## config.mk

```make
export PLATFORM = ihp-sg13g2
export DESIGN_NAME = board_eval
export DESIGN_NICKNAME = d
export VERILOG_FILES = /design/src/rtl/chess_pkg.sv /design/src/rtl/board_eval_piece_value.sv /design/src/rtl/board_eval.sv
export SDC_FILE = /design/constraint.sdc
export NUM_CORES = 1
export LEC_CHECK = 0
export BUFFER_PORTS_ARGS = -buffer_cell sg13g2_buf_2
export CAP_MARGIN = 10
export CORE_AREA = 20 20 232 235
export DETAILED_ROUTE_END_ITERATION = 16
export DIE_AREA = 0 0 252 255
export HOLD_SLACK_MARGIN = 0.1
export PLACE_DENSITY = 0.82
export SLEW_MARGIN = 20
export SYNTH_ARGS = -nofsm -noshare
export SYNTH_HDL_FRONTEND = slang
export SYNTH_SLANG_ARGS = --single-unit
export TNS_END_PERCENT = 100
```

## constraint.sdc

```tcl
create_clock -name clk -period 3 [get_ports clk]
set_input_delay 0.6 -clock clk [delete_from_list [all_inputs] [get_ports clk]]
set_output_delay 0.6 -clock clk [all_outputs]
set_load 0.05 [all_outputs]
```

## src/rtl/chess_pkg.sv

```systemverilog
// -----------------------------------------------------------------------------
// chess_pkg
// Shared definitions for the board evaluator:
//   - signed 8-bit piece codes (white positive, black negative, EMPTY = 0)
//   - code-magnitude range bounds and centipawn piece values
//   - slave register addresses
//   - evaluator FSM state enum
//   - initial best-score helper
// -----------------------------------------------------------------------------
package chess_pkg;

    // Piece codes. Each piece type owns a band of magnitudes so that
    // individual pieces can carry distinct codes.
    localparam logic signed [7:0] EMPTY    = 8'sd0;
    localparam logic signed [7:0] WPAWN0   = 8'sd1;
    localparam logic signed [7:0] WPAWN1   = 8'sd2;
    localparam logic signed [7:0] WPAWN2   = 8'sd3;
    localparam logic signed [7:0] WPAWN3   = 8'sd4;
    localparam logic signed [7:0] WPAWN4   = 8'sd5;
    localparam logic signed [7:0] WPAWN5   = 8'sd6;
    localparam logic signed [7:0] WPAWN6   = 8'sd7;
    localparam logic signed [7:0] WPAWN7   = 8'sd8;
    localparam logic signed [7:0] WROOK0   = 8'sd9;
    localparam logic signed [7:0] WROOK1   = 8'sd10;
    localparam logic signed [7:0] WKNIGHT0 = 8'sd19;
    localparam logic signed [7:0] WKNIGHT1 = 8'sd20;
    localparam logic signed [7:0] WBISHOP0 = 8'sd29;
    localparam logic signed [7:0] WBISHOP1 = 8'sd30;
    localparam logic signed [7:0] WQUEEN   = 8'sd39;
    localparam logic signed [7:0] WKING    = 8'sd48;
    localparam logic signed [7:0] BPAWN0   = -8'sd1;
    localparam logic signed [7:0] BPAWN1   = -8'sd2;
    localparam logic signed [7:0] BPAWN2   = -8'sd3;
    localparam logic signed [7:0] BPAWN3   = -8'sd4;
    localparam logic signed [7:0] BPAWN4   = -8'sd5;
    localparam logic signed [7:0] BPAWN5   = -8'sd6;
    localparam logic signed [7:0] BPAWN6   = -8'sd7;
    localparam logic signed [7:0] BPAWN7   = -8'sd8;
    localparam logic signed [7:0] BROOK0   = -8'sd9;
    localparam logic signed [7:0] BROOK1   = -8'sd10;
    localparam logic signed [7:0] BKNIGHT0 = -8'sd19;
    localparam logic signed [7:0] BKNIGHT1 = -8'sd20;
    localparam logic signed [7:0] BBISHOP0 = -8'sd29;
    localparam logic signed [7:0] BBISHOP1 = -8'sd30;
    localparam logic signed [7:0] BQUEEN   = -8'sd39;
    localparam logic signed [7:0] BKING    = -8'sd48;

    // Upper magnitude bound of each piece band (lower bound is previous + 1).
    localparam logic [7:0] PAWN_MAG_MAX   = 8'd8;
    localparam logic [7:0] ROOK_MAG_MAX   = 8'd18;
    localparam logic [7:0] KNIGHT_MAG_MAX = 8'd28;
    localparam logic [7:0] BISHOP_MAG_MAX = 8'd38;
    localparam logic [7:0] QUEEN_MAG_MAX  = 8'd47;
    localparam logic [7:0] KING_MAG       = 8'd48;

    // Piece values (white perspective).
    localparam logic signed [31:0] PAWN_VAL   = 32'sd100;
    localparam logic signed [31:0] ROOK_VAL   = 32'sd500;
    localparam logic signed [31:0] KNIGHT_VAL = 32'sd320;
    localparam logic signed [31:0] BISHOP_VAL = 32'sd330;
    localparam logic signed [31:0] QUEEN_VAL  = 32'sd900;
    localparam logic signed [31:0] KING_VAL   = 32'sd20000;

    // Slave register addresses.
    localparam logic [3:0] REG_CTRL  = 4'd0;
    localparam logic [3:0] REG_SRC   = 4'd1;
    localparam logic [3:0] REG_COUNT = 4'd2;
    localparam logic [3:0] REG_DST   = 4'd3;
    localparam logic [3:0] REG_SIDE  = 4'd4;
    localparam logic [3:0] REG_BEST  = 4'd5;

    // Starting best score: the worst possible value for the side to move.
    localparam logic signed [31:0] BEST_INIT_WHITE = 32'sh8000_0000;
    localparam logic signed [31:0] BEST_INIT_BLACK = 32'sh7FFF_FFFF;

    typedef enum logic [2:0] {
        IDLE,
        RD_REQ,
        RD_WAIT,
        WR_SCORE,
        NEXT,
        DONE
    } state_t;

    function automatic logic signed [31:0] best_init(input logic side_black);
        return side_black ? BEST_INIT_BLACK : BEST_INIT_WHITE;
    endfunction

endpackage

```

## src/rtl/board_eval_piece_value.sv

```systemverilog
// -----------------------------------------------------------------------------
// piece_value
// Combinational map from a signed 8-bit piece code to its signed 32-bit
// material value: magnitude selects the piece band, sign selects the colour.
//   code  : input  signed [7:0]  piece code
//   value : output signed [31:0] material value (negative for black)
// -----------------------------------------------------------------------------
module piece_value
    import chess_pkg::*;
(
    input  logic signed [7:0]  code,
    output logic signed [31:0] value
);

    logic [7:0]         raw;
    logic [7:0]         mag;
    logic signed [31:0] base;

    always_comb begin
        raw = code;
        // -128 has magnitude 128, which falls in the zero-value band.
        mag = raw[7] ? (8'd0 - raw) : raw;

        if (mag == 8'd0)                 base = '0;
        else if (mag <= PAWN_MAG_MAX)    base = PAWN_VAL;
        else if (mag <= ROOK_MAG_MAX)    base = ROOK_VAL;
        else if (mag <= KNIGHT_MAG_MAX)  base = KNIGHT_VAL;
        else if (mag <= BISHOP_MAG_MAX)  base = BISHOP_VAL;
        else if (mag <= QUEEN_MAG_MAX)   base = QUEEN_VAL;
        else if (mag == KING_MAG)        base = KING_VAL;
        else                             base = '0;

        value = raw[7] ? -base : base;
    end

endmodule

```

## src/rtl/board_eval.sv

```systemverilog
// -----------------------------------------------------------------------------
// board_eval
// Material evaluator for a batch of chess boards held in memory. Software
// programs SRC/COUNT/DST/SIDE over the Avalon-MM slave and writes START; the
// Avalon-MM master then reads each board one byte-square at a time, writes
// the board's score to DST+4*i, and tracks the best board for SIDE.
//   clk, rst_n      : clock, asynchronous active-low reset
//   slave_*         : register access (reg0 read stalls until the batch ends)
//   master_*        : board reads / score writes, one transfer at a time
// -----------------------------------------------------------------------------
module board_eval
    import chess_pkg::*;
#(
    parameter int MAX_BOARDS = 255
)(
    input  logic        clk,
    input  logic        rst_n,
    output logic        slave_waitrequest,
    input  logic [3:0]  slave_address,
    input  logic        slave_read,
    output logic [31:0] slave_readdata,
    input  logic        slave_write,
    input  logic [31:0] slave_writedata,
    input  logic        master_waitrequest,
    output logic [31:0] master_address,
    output logic        master_read,
    input  logic [31:0] master_readdata,
    input  logic        master_readdatavalid,
    output logic        master_write,
    output logic [31:0] master_writedata
);

    localparam logic [7:0] MAX_COUNT = (MAX_BOARDS > 255) ? 8'd255 : 8'(MAX_BOARDS);

    state_t             state, state_nxt;
    logic [31:0]        src_base, dst_base;
    logic [7:0]         count;
    logic               side;
    logic [7:0]         board_idx;
    logic [5:0]         sq_idx;
    logic signed [31:0] acc;
    logic signed [31:0] best_score;
    logic [31:0]        best_idx;
    logic signed [31:0] sq_value;

    logic cfg_open;
    logic cfg_write;
    logic start;
    logic ctrl_read_done;
    logic more_boards;
    logic unused_readdata;

    function automatic logic [7:0] clamp_count(input logic [7:0] raw);
        return (raw > MAX_COUNT) ? MAX_COUNT : raw;
    endfunction

    // Strict comparison so that equal scores keep the earlier board.
    function automatic logic is_better(input logic side_black,
                                       input logic signed [31:0] score,
                                       input logic signed [31:0] best);
        return side_black ? (score < best) : (score > best);
    endfunction

    piece_value u_piece_value (
        .code  (master_readdata[7:0]),
        .value (sq_value)
    );

    assign unused_readdata = ^master_readdata[31:8];

    // Configuration is only accepted while no batch is running.
    assign cfg_open       = (state == IDLE) || (state == DONE);
    assign cfg_write      = slave_write && cfg_open;
    assign start          = cfg_write && (slave_address == REG_CTRL);
    assign ctrl_read_done = slave_read && (slave_address == REG_CTRL) && (state == DONE);
    assign more_boards    = ({1'b0, board_idx} + 9'd1) < {1'b0, count};

    assign slave_waitrequest = slave_read && (slave_address == REG_CTRL) && !cfg_open;

    always_comb begin
        slave_readdata = '0;
        if (slave_read) begin
            case (slave_address)
                REG_CTRL:  slave_readdata = best_idx;
                REG_SRC:   slave_readdata = src_base;
                REG_COUNT: slave_readdata = {24'd0, count};
                REG_DST:   slave_readdata = dst_base;
                REG_SIDE:  slave_readdata = {31'd0, side};
                REG_BEST:  slave_readdata = best_score;
                default:   slave_readdata = '0;
            endcase
        end
    end

    // State register
    always_ff @(posedge clk or negedge rst_n) begin
        if (!rst_n) state <= IDLE;
        else        state <= state_nxt;
    end

    // Next state and master outputs; outputs depend only on registered state
    // so they stay stable for the whole of a stalled transfer.
    always_comb begin
        state_nxt        = state;
        master_read      = 1'b0;
        master_write     = 1'b0;
        master_address   = '0;
        master_writedata = '0;
        case (state)
            IDLE: begin
                if (start) state_nxt = (count == 8'd0) ? DONE : RD_REQ;
            end
            RD_REQ: begin
                master_read    = 1'b1;
                master_address = src_base + {18'd0, board_idx, sq_idx};
                if (!master_waitrequest) state_nxt = RD_WAIT;
            end
            RD_WAIT: begin
                if (master_readdatavalid) state_nxt = (sq_idx == 6'd63) ? WR_SCORE : RD_REQ;
            end
            WR_SCORE: begin
                master_write     = 1'b1;
                master_address   = dst_base + {22'd0, board_idx, 2'b00};
                master_writedata = acc;
                if (!master_waitrequest) state_nxt = NEXT;
            end
            NEXT: begin
                state_nxt = more_boards ? RD_REQ : DONE;
            end
            DONE: begin
                if (start)               state_nxt = (count == 8'd0) ? DONE : RD_REQ;
                else if (ctrl_read_done) state_nxt = IDLE;
            end
            default: state_nxt = IDLE;
        endcase
    end

    // Configuration registers
    always_ff @(posedge clk or negedge rst_n) begin
        if (!rst_n) begin
            src_base <= '0;
            count    <= '0;
            dst_base <= '0;
            side     <= 1'b0;
        end else if (cfg_write) begin
            case (slave_address)
                REG_SRC:   src_base <= slave_writedata;
                REG_COUNT: count    <= clamp_count(slave_writedata[7:0]);
                REG_DST:   dst_base <= slave_writedata;
                REG_SIDE:  side     <= slave_writedata[0];
                default:   ;
            endcase
        end
    end

    // Walk counters, score accumulator and best tracking
    always_ff @(posedge clk or negedge rst_n) begin
        if (!rst_n) begin
            board_idx  <= '0;
            sq_idx     <= '0;
            acc        <= '0;
            best_score <= '0;
            best_idx   <= '0;
        end else if (start) begin
            board_idx  <= '0;
            sq_idx     <= '0;
            acc        <= '0;
            best_score <= best_init(side);
            best_idx   <= '1;
        end else if (state == RD_WAIT && master_readdatavalid) begin
            acc    <= acc + sq_value;
            sq_idx <= sq_idx + 6'd1;
        end else if (state == NEXT) begin
            if (is_better(side, acc, best_score)) begin
                best_score <= acc;
                best_idx   <= {24'd0, board_idx};
            end
            board_idx <= board_idx + 8'd1;
            acc       <= '0;
        end
    end

endmodule
```

After elaboration in Yosys (flattened, before gate mapping)
Cells that the tools add are included.

word-level totals
  bits of input ports = 74
  bits in read-only memories = 0
  RAM bits = 0
  latch bits = 0
  flip-flop bits (word level) = 186
  memories = 0

operators by class
  shift-type cells = 0
  div/mod/pow operators = 0
  reduce and logical (&&, ||, !) cells = 23
  bitwise logic cells = 0
  add/subtract/negate cells = 8
  eq/ne operators = 18
  muxes and demuxes = 43
  multipliers = 0
  magnitude comparators = 8

operators with widths
  operator                                                                          count
  32-bit 2-to-1 mux                                                                 21
  32-bit case mux with 6 select lines                                               1
  32-bit case mux with 2 select lines                                               1
  32-bit by 10-bit adder with 32-bit output                                         1
  32-bit by 14-bit adder with 32-bit output                                         1
  32-bit adder                                                                      1
  32-bit > comparator                                                               1
  32-bit less-than comparator                                                       1
  8-bit 2-to-1 mux                                                                  4
  32-bit negation                                                                   1
  3-bit 2-to-1 mux                                                                  8
  3-bit case mux with 6 select lines                                                1
  8-bit by 5-bit less-or-equal comparator with 1-bit output, second input constant  2
  8-bit by 6-bit less-or-equal comparator with 1-bit output, second input constant  2
  8-bit logical NOT                                                                 2
  15-bit 2-to-1 mux                                                                 1
  6-bit 2-to-1 mux                                                                  2
  2-bit inequality test, second input constant                                      5
  2-bit AND reduction                                                               5
  8-bit by 1-bit adder with 9-bit output, second input constant                     1
  9-bit by 8-bit less-than comparator with 1-bit output                             1
  8-bit by 1-bit adder with 8-bit output, second input constant                     1
  4-bit by 2-bit == test with 1-bit output, second input constant                   2
  4-bit by 3-bit == test with 1-bit output, second input constant                   2
  other kinds (21)                                                                  32

Depth between registers and ports, before layout
Gate-level depths: netlist of run 1.

  word-level depth = 15
  gate-level depth with buffers = 22
  gate-level depth less buffers = 14

By module
Synthesis of run 1 repeated with hierarchy kept, for this count alone.

second synthesis, totals
  cell total of the unflattened synthesis = 1844
  area total of the unflattened synthesis = 24725.4 um2

by module, submodules not included
  module       area each (um2)  cells each  instances
  board_eval   23640.6          1725        1
  piece_value  1084.7           119         1

Least setup slack after synthesis of run 1
No wires, ideal clock.

  kind = reg-to-output
  start point = reg src_base[0]
  end point = out master_address[31]
  arrival = 2492 ps
  buffers on the path = 2
  setup slack = -92 ps
  data required time = 2400 ps
  cell stages (with the launch flop) = 17
  cells stage by stage = dfrbpq_1 > buf_1 > and3_1 > o21ai_1 > a221oi_1 > o21ai_1 > a21oi_1 > o21ai_1 > buf_2 > nor2_1 > a221oi_1 > nor4_2 > nand2_1 > nor3_2 > nand4_1 > xor2_1 > o21ai_1

on the way
  word-level cells in the longest chain between the ends = 2

RTL lines
  element                                    RTL line           text
  start, declared                            board_eval.sv:36   logic [31:0] src_base, dst_base;
  start signal, assigned                     board_eval.sv:147  REG_SRC: src_base <= slave_writedata;
  32-bit by 14-bit adder with 32-bit output  board_eval.sv:115  master_address = src_base + {18'd0, board_idx, sq_idx};
  32-bit case mux with 2 select lines        board_eval.sv:109  case (state)
  end, declared                              board_eval.sv:25   output logic [31:0] master_address,

No other way between the ends.

Worst setup path in the final report of run 1
Ends and elaborated chain as after synthesis.

==> reports/qor.csv, run 1 <==
metric;value;unit
status;finished with violations;
failing_checks;max-fanout violations, negative setup slack;
worst_setup_ep_type;output pin;
design.final.nets;2191;
floorplan.die.width;252;microns
timing_hold_violations_final;0;
route.top_layer_used;Metal5;
path_common_cell;o21ai_1;
worst_path_max_delay_cell;a221oi_1;
yosysUniqueCellTypes;36;
routed-wl-metal4;7.476;mm
grt_first_pass_wirelength;96.71;mm
timing.setup.tns;-5207;ps
pwr_density_cell;408.9;nW/um^2
critical_path_required;2400;ps
ys_top_cells_by_area;dfrbpq_1 33%, buf_1 7.1%, o21ai_1 6.0%;
synth.yosys.warnings;1;
critical_path.cell_chain;and3_1 -> o21ai_1 -> a221oi_1 -> o21ai_1 -> a21oi_2 -> o21ai_1 -> nor2_1 -> a221oi_1 -> nor4_2 -> nand2_2 -> nor3_2 -> nand4_1 -> xor2_1 -> o21ai_1 -> buf_4;
switching_power;4.129;mW
max_cap_viol_count;0;
first_global_vias;13780;
synthCells;1848;
combinationalPowerShare;37.0;%
crit_path_max_incr_delay;220;ps
layout_min_cycle_time;3387;ps
wl_metal3;28.06;mm
critical_path.max_fanout;3;
yosys_most_used_dff;dfrbpq_1;
synth_seq_cells;162;
die_height;255;microns
clkPwrFrac;20.3;%
max-clock-path-buffers;3;
synth.cells.most_frequent;238 x buf_1, 162 x dfrbpq_1, 161 x o21ai_1;
final_design_area_excluding_fillers;28070;sq um
placedInstanceArea;25750;sq um
tap-cell-count;0;
max_freq;295.3;MHz
cts_made_buffers;49;
synth_largest_area_cell;dfrbpq_1;
total_of_fill_cells_in_the_finished_design;2237;
synth.top_cell.area_share;32.62;%
cp-start-kind;flop;
route.detailed.wl_per_inst;30.56;microns
final_core_utilization;62.64;%
firstDrtPassIters;7;
mappedNetlistArea;24330;sq um
worst-setup-path-type;flop to output pin;
dpl.hpwl;49.22;mm
net_count_after_synthesis;1922;
fanout_violations;1;
pin_count_of_the_biggest_net_entering_global_routing;17;
post_route_cells_drive_above_1_share;13.46;%
initial_antenna_violation_count;0;
worst-slew-pin-transition;490.2;ps
grt_setup_unrepaired;yes;
dr_total_vias;15120;
sequential_standard_cell_area;7945;sq um
routed_wl;64.71;mm
seq_power_share;42.7;%
clk_pin_slew;30;ps
syn_to_final_growth;15.34;%
clockRootBuffer;buf_8;
synth_area_per_cell;13.17;sq um
timing.hold.worst.class;flop to flop;
total_power;11.48;mW
core_area;44810;sq um
leakagePower;1241;nW
peakVddDrop;6430;uV
finalWorstSetupSlack;-386.9;ps
dp_worst_setup_slack;-269.6;ps
swShare;35.98;%
post_drt_via_cell_ratio;7.141;
fin_crit_sh;112.9;%
power_report.internal_total;7.345;mW
diodes;0;
clk_latency_worst_skew_pair;370;ps
cts-htree-levels;5;
drc;0;
count_of_hold_fix_buffers_inserted_at_cts;0;
gpl.final_weighted_congestion;0.5847;
regToRegSetupSlack;350;ps
iter_0_drt_violations;1555;
post-synth-top-count-cell;buf_1;
die_area;64260;sq um
design.portCount;173;
std_cell_rows;56;
maxSlewViolCount;0;
timing.slew.headroom;80.45;%
worstHoldStart;acc[19];
source_of_the_critical_timing_path;src_base[0];
detail-route-antenna-nets;0;
cts_tree;done;
setup-violations-final;22;
worst_r2r_startpoint;acc[6];
grt_util_all_layers;12.66;%
worst_ep_arrival_time;2790;ps
initial_utilization;54.31;%
fin_worst_skew;11.54;ps
synth.yosys.seq_area_share;32.62;%
area_of_the_multi_input_gates;13660;sq um
route.layer.metal2.wl;28.97;mm
grt_overflow_total;0;
cts.sink_count;162;
io_buffers;147;
## metal layers
layer / GRT usage [%] / up-vias
Metal3: 19.72 / 1088
Metal2: 31.18 / 7008
Metal5: 0 / -
Metal4: 1.178 / 32
Metal1: - / 6989
## path summary, 6_finish.rpt
kind	end	cells after the start
worst max-delay path	master_address[31]	15
worst min-delay path	acc[19]	2
worst max register to register	best_idx[3]	15
worst min register to register	acc[19]	2
max in group asynchronous	dst_base[12]	5
min in group asynchronous	acc[25]	1
## critical path: cells and delay by family, from the launching register on
family          cells  cell delay, ps
buf+inv             1             200
flops               1             190
xor+xnor            1             150
simple gates        6             780
compound gates      7            1090
## layout by cell type, fill, tap and decap left out, drive strengths merged
cell	count
a221oi	38
nand2	118
inv	119
nand3	60
nand3b	11
nor3	69
or3	18
nand2b	25
a21o	42
nor4	28
o21ai	161
buf	540
or2	19
dfrbpq	162
xnor2	63
a22oi	106
a21oi	144
nand4	25
or4	8
and4	8
nor2b	18
tielo	1
mux2	71
and3	19
nor2	147
and2	49
xor2	48
## cells by family (layout without fill, tap and decap cells)
logic type                after synthesis  after routing  share of synthesized area, %
other                                   1              1                       0.02983
AOI/OAI and AO/OA                     491            491                         20.63
muxes                                  71             71                         5.295
and+or+nand+nor                       622            622                         23.10
xor gates and xnor gates              111            111                         6.622
DFF                                   162            162                         32.62
buffers and inverters                 390            659                         11.71
## per-stage QoR
step | instances | hold slack, ps
2_1_floorplan | 1848 | 294.6
3_3_place_gp | 2023 | 293.7
3_5_place_dp | 2023 | 293.0
4_1_cts | 2095 | 301.3
5_1_grt | 2117 | 328.9
6_report | 2117 | 302.0
## cell type report
cell class	count	share of cell area, %
timing repair buffer	491	15.32
clock inverter	2	0.03879
inverter	117	2.288
multi-input combinational	1295	48.66
tie	1	0.02586
sequential	162	28.31
clock buffer	49	5.359
## power by group through the flow
stage	registers (mW)	logic (mW)	clock network [mW]
floorplan	4.26	3.40	0
global placement	4.86	3.75	0
detailed placement	4.89	3.88	0
CTS	4.87	4.05	2.32
global route	4.98	4.58	2.43
finish	4.91	4.24	2.33
## registers in the layout (all words and copies together) (netlist names)
| register | cells |
|---|---|
| acc | 31 |
| best_idx | 9 |
| best_score | 32 |
| board_idx | 8 |
| count | 8 |
| dst_base | 32 |
| side | 1 |
| sq_idx | 6 |
| src_base | 32 |
| state | 3 |
## timing repair
action | in CTS | in global routing
setup buffers | 21 | 26
setup endpoints to repair | 21 | 37
pin swaps | 31 | 45
gates resized for setup | 50 | 39
No activity file was read; power rests on OpenSTA's default activity.
==> run 2, diff against run 1 <==
--- a/config.mk
+++ b/config.mk
@@ -16,4 +16,4 @@
 export SYNTH_ARGS = -nofsm -noshare
 export SYNTH_HDL_FRONTEND = slang
 export SYNTH_SLANG_ARGS = --single-unit
-export TNS_END_PERCENT = 100
+export TNS_END_PERCENT = 5
==> run 2 against run 1 <==
Net effect:
- the flow still finishes with violations (max-fanout violations, negative setup slack)
- combinational power about the same
- sequential power about the same
- global-route usage increased by 0.16 points
- sequential share of layout area increased by 0.35 points
- hold slack improved by 24 ps
- flip-flop and latch count unchanged
- routed wire length decreased by 0.65%
- core utilization decreased by 0.75 points
- critical path type unchanged
==> reports/qor.csv, run 2 (synthesized netlist as in run 1, its figures left out) <==
metric;value;unit
status;finished with violations;
failing_checks;max-fanout violations, negative setup slack;
peakVddDrop;8324;uV
final_common_cell;buf_1;
tap-cell-count;0;
diodes;0;
most-common-layout-cells;296 x buf_1, 161 x o21ai_1, 156 x dfrbpq_1;
clockRootBuffer;buf_8;
fanout_violations;1;
worst-setup-path-type;flop to output pin;
crit_path_max_incr_delay;200;ps
cts_tree;done;
detail-route-antenna-nets;0;
delay_heaviest_family_cp;compound AO/OA/AOI/OAI gates;
syn_to_final_growth;13.96;%
critical_path.max_fanout;5;
floorplan.die.width;252;microns
cts-htree-levels;5;
post_drt_via_cell_ratio;7.109;
firstDrtPassIters;9;
maxSlewViolCount;0;
final_core_utilization;61.89;%
grt_util_all_layers;12.82;%
cts.sink_count;162;
max_cap_viol_count;0;
worst-slew-pin-transition;553.1;ps
max_freq;294.3;MHz
worst_path_max_delay_cell;a221oi_1;
setup-violations-final;21;
routed_wl;64.28;mm
largestRegisters;best_score: 32 flops, dst_base: 32 flops, src_base: 32 flops;
timing_hold_violations_final;0;
cts_made_buffers;49;
count_of_hold_fix_buffers_inserted_at_cts;0;
clk_latency_worst_skew_pair;370;ps
core_area;44810;sq um
gpl.final_weighted_congestion;0.5927;
design.portCount;173;
design.final.nets;2172;
clk_pin_slew;30;ps
iter_0_drt_violations;1614;
cp-start-kind;flop;
pwr_density_cell;413.5;nW/um^2
grt_setup_unrepaired;yes;
timing.hold.worst.class;flop to flop;
max-clock-path-buffers;3;
critical_path_required;2400;ps
route.detailed.wl_per_inst;30.64;microns
layout_min_cycle_time;3398;ps
finalWorstSetupSlack;-397.9;ps
path_common_cell;o21ai_1;
io_buffers;147;
die_height;255;microns
timing.slew.headroom;77.94;%
worst_ep_arrival_time;2800;ps
initial_antenna_violation_count;0;
fin_worst_skew;7.346;ps
grt_overflow_total;0;
fin_crit_sh;113.3;%
die_area;64260;sq um
worst_setup_ep_type;output pin;
drc;0;
pin_count_of_the_biggest_net_entering_global_routing;17;
finalHoldWorstSlack;326.3;ps
leakagePower;1241;nW
critical_path.cell_chain;and3_1 -> o21ai_1 -> buf_1 -> a221oi_1 -> o21ai_1 -> a21oi_2 -> o21ai_1 -> nor2_1 -> a221oi_1 -> nor4_2 -> nand2_2 -> nor3_2 -> buf_2 -> nand3_1 -> xor2_1 -> o21ai_1 -> buf_4;
first_global_vias;13850;
dr_total_vias;14920;
critical_path_buf_inv_count;3;
std_cell_rows;56;
grt_first_pass_wirelength;97.75;mm
post_route_cells_drive_above_1_share;12.44;%
dpl.hpwl;50.32;mm
initial_utilization;54.31;%
==> run 2: stage by stage <==
stage / worst slack (ps) / TNS (ps) / power [mW] / cells / cell area [sq um]
finish: -397.9 / -5650 / 11.47 / 2098 / 27730
CTS: -345.8 / -4012 / 11.29 / 2093 / 27640
global route: -575.7 / -9914 / 11.95 / 2098 / 27730
detailed placement: -208.1 / -3397 / 8.791 / 2019 / 25730
floorplan: -63.62 / -281.9 / 7.651 / 1848 / 24340
global placement: -124.4 / -1355 / 8.606 / 2019 / 25730
==> run 2: final timing paths <==
kind | start | to | slack [ps] | cells after the start
setup / recovery | src_base[1] | master_address[30] | -400 | 17
hold / removal | src_base[3] | src_base[3] | 330 | 2
setup reg to reg | acc[6] | best_score[12] | 240 | 15
hold reg to reg | src_base[3] | src_base[3] | 330 | 2
max in group asynchronous | rst_n | src_base[11] | 1660 | 5
min in group asynchronous | rst_n | count[3] | 690 | 2
==> run 2: repair_timing <==
| action | 4_1_cts | 5_1_grt |
|---|---|---|
| pin swaps | 19 | 12 |
| setup endpoints to repair | 21 | 37 |
| setup buffers | 23 | 7 |
| cloned | 0 | 0 |
| resized for setup | 42 | 12 |
==> run 2: worst min-delay path, cell delays in order (launching register included) <==
cell	delay [ps]
dfrbpq_1	180
inv_1	50
o21ai_1	60
==> run 2: report_power, final <==
part | switching, mW | internal [mW]
clock network | 0.739 | 1.58
logic | 2.59 | 1.65
registers | 0.797 | 4.10
==> run 2: final cells by class <==
cell class | count | area, sq um
fill | 2324 | 17080
multi-input combinational | 1295 | 13620
sequential | 162 | 7947
timing repair buffer | 472 | 4004
clock buffer | 49 | 1504
inverter | 117 | 638.7
clock inverter | 2 | 10.89
tie | 1 | 7.258
==> run 2: routing by layer <==
metal	global-route usage, %	wire length, microns	part of all wire (%)	vias to the layer above
Metal4	1.484	7085	11	57
Metal2	31.74	29070	45	6830
Metal3	19.57	27810	43	1083
Metal5	0.04255	312	0.49	-
Metal1	-	-	-	6945
==> run 3, diff against run 2 <==
--- a/config.mk
+++ b/config.mk
@@ -7,13 +7,15 @@
 export LEC_CHECK = 0
 export BUFFER_PORTS_ARGS = -buffer_cell sg13g2_buf_2
 export CAP_MARGIN = 10
-export CORE_AREA = 20 20 232 235
+export CORE_AREA = 20 20 234 237
 export DETAILED_ROUTE_END_ITERATION = 16
-export DIE_AREA = 0 0 252 255
+export DIE_AREA = 0 0 254 257
 export HOLD_SLACK_MARGIN = 0.1
-export PLACE_DENSITY = 0.82
+export PLACE_DENSITY = 0.81
+export SKIP_CTS_REPAIR_TIMING = 1
 export SLEW_MARGIN = 20
 export SYNTH_ARGS = -nofsm -noshare
 export SYNTH_HDL_FRONTEND = slang
+export SYNTH_HIERARCHICAL = 1
 export SYNTH_SLANG_ARGS = --single-unit
 export TNS_END_PERCENT = 5
==> run 3 against run 2 <==
Net effect:
- the run still ends with max-fanout violations, negative setup slack unresolved
- combinational power decreased by 9.9%
- global-route usage decreased by 1.8 points
- cell count decreased by 1.4%
- clock skew increased by 2.0 ps
- die area increased by 1.6%
- non-clock buffer count decreased by 19
- critical path type unchanged
==> reports/qor.csv, run 3 <==
metric;value;unit
status;finished with violations;
failing_checks;max-fanout violations, negative setup slack;
synth_seq_cells;163;
synth.top_cell.area_share;32.30;%
synth.cells.most_frequent;235 x buf_1, 182 x nor2_1, 176 x o21ai_1;
cts-htree-levels;5;
diodes;0;
clockRootBuffer;buf_8;
clk_pin_slew;30;ps
pin_count_of_the_biggest_net_entering_global_routing;17;
crit-reg2reg-capture;best_score[31];
layout_min_cycle_time;3362;ps
firstDrtPassIters;5;
regToRegSetupSlack;420;ps
worst_ep_arrival_time;2760;ps
reg2reg_depth;14;
leakagePower;1278;nW
finalWorstSetupSlack;-361.9;ps
drc;0;
worstHoldEndpoint;acc[13];
syn_to_final_growth;11.40;%
clk_latency_worst_skew_pair;370;ps
groute.layer.metal2.usage;28.47;%
post-synth-top-count-cell;buf_1;
dp.cells;2005;
design.final.nets;2142;
first_global_vias;12840;
placedInstanceArea;25690;sq um
tap-cell-count;0;
die_area;65280;sq um
fin_worst_skew;9.304;ps
max_cap_viol_count;0;
synth.yosys.warnings;4;
maxSlewViolCount;0;
max_freq;297.5;MHz
yosysUniqueCellTypes;40;
worst_r2r_startpoint;acc[29];
mappedNetlistArea;24730;sq um
gr-usage-metal4;0.6317;%
net_count_after_synthesis;1918;
routed_wl;56.80;mm
core_area;45210;sq um
dpl.hpwl;44.82;mm
iter_0_drt_violations;988;
globalRoutemetal3Util;16.51;%
worstHoldStart;acc[13];
cts_made_buffers;49;
final_design_area_excluding_fillers;27550;sq um
synthCells;1844;
synth_area_per_cell;13.41;sq um
final_core_utilization;60.93;%
fanout_violations;1;
worst-slew-pin-transition;349.7;ps
worst-setup-path-type;flop to output pin;
grt_util_all_layers;11.04;%
total_power;11.03;mW
io_buffers;148;
ys_top_cells_by_area;dfrbpq_1 32%, buf_1 6.9%, o21ai_1 6.5%;
timing.slew.headroom;86.05;%
detail-route-antenna-nets;0;
critical_path.max_fanout;3;
cts_tree;done;
design.portCount;173;
floorplan.die.width;254;microns
worst_setup_ep_type;output pin;
initial_antenna_violation_count;0;
gpl.final_weighted_congestion;0.5253;
total_of_fill_cells_in_the_finished_design;2336;
grt_overflow_total;0;
most-common-layout-cells;285 x buf_1, 180 x nor2_1, 176 x o21ai_1;
max-clock-path-buffers;3;
holdPathStages;2;
cts.sink_count;163;
final_common_cell;buf_1;
grt_first_pass_wirelength;86.80;mm
post_route_cells_drive_above_1_share;12.23;%
initial_utilization;54.69;%
yosys_most_used_dff;dfrbpq_1;
synth_largest_area_cell;dfrbpq_1;
dr_total_vias;13790;
fin_crit_sh;112.1;%
synth.yosys.seq_area_share;32.30;%
std_cell_rows;56;
post_drt_via_cell_ratio;6.664;
peakVddDrop;9202;uV
timing_hold_violations_final;0;
cp-start-kind;flop;
pwr_density_cell;400.5;nW/um^2
timing.hold.worst.class;flop to flop;
layoutNonFillerInstCount;2069;
grt_setup_unrepaired;yes;
die_height;257;microns
grt_busiest_layer;Metal2;
setup-violations-final;20;
critical_path_required;2400;ps
dp_worst_setup_slack;-462.9;ps
route.detailed.wl_per_inst;27.45;microns
-- run 3: layer usage --
| metal | wire, microns | vias to the layer above |
|---|---|---|
| Metal3 | 23660 | 700 |
| Metal4 | 4173 | 14 |
| Metal5 | 103 | - |
| Metal1 | - | 6830 |
| Metal2 | 28870 | 6243 |
-- run 3: how the worst max path moves through the flow --
stage	cells after the start	end	startpoint	slack [ps]
floorplan	22	acc[30]	master_readdata[3]	-290
global placement	19	acc[30]	master_readdata[3]	-340
detailed placement	19	acc[30]	master_readdata[3]	-460
CTS	14	master_address[31]	board_idx[2]	-460
global route	14	master_address[31]	dst_base[3]	-530
finish	14	master_address[31]	board_idx[1]	-360
-- run 3: cell families (layout without fill, tap and decap cells) --
logic type / Yosys count / after routing / share of synthesized area, %
AND/OR/NAND/NOR: 655 / 655 / 22.91
flip-flops: 163 / 163 / 32.30
multiplexers: 73 / 73 / 5.357
XOR/XNOR: 134 / 134 / 7.867
buffers and inverters: 352 / 577 / 11.86
other: 1 / 1 / 0.02935
AO/OA/AOI/OAI: 466 / 466 / 19.68
-- run 3: per-stage QoR --
| stage | TNS [ps] | hold WS [ps] |
|---|---|---|
| floorplan | -766.3 | 300.9 |
| global placement | -2841 | 301.9 |
| detailed placement | -5130 | 314.4 |
| CTS | -5507 | 319.2 |
| global route | -8346 | 343.1 |
| finish | -3249 | 319.6 |
-- run 3: report_power, final --
group	switching [mW]	total (mW)	internal, mW
clock	0.729	2.31	1.58
sequential	0.751	4.89	4.14
combinational	2.30	3.83	1.53
-- run 3: critical path, cell delays in order (launching register included) --
cell	delay, ps
dfrbpq_2	190
a22oi_1	110
nor3_2	160
o21ai_1	110
a221oi_1	180
o21ai_1	150
a21o_1	180
a221oi_1	220
nand4_1	190
buf_2	130
nor4_2	170
nand3_1	140
xor2_1	130
o21ai_1	140
buf_4	180
-- run 3: cell type report --
cell class,instances,area (sq um),share of cell area [%]
multi-input cells,1328,13870,50.36
clock buffers,49,1504,5.460
repair buffers,453,3759,13.65
clock inverters,3,16.33,0.05928
inverters,72,391.9,1.423
tie cells,1,7.258,0.02635
flip-flops and latches,163,7996,29.03
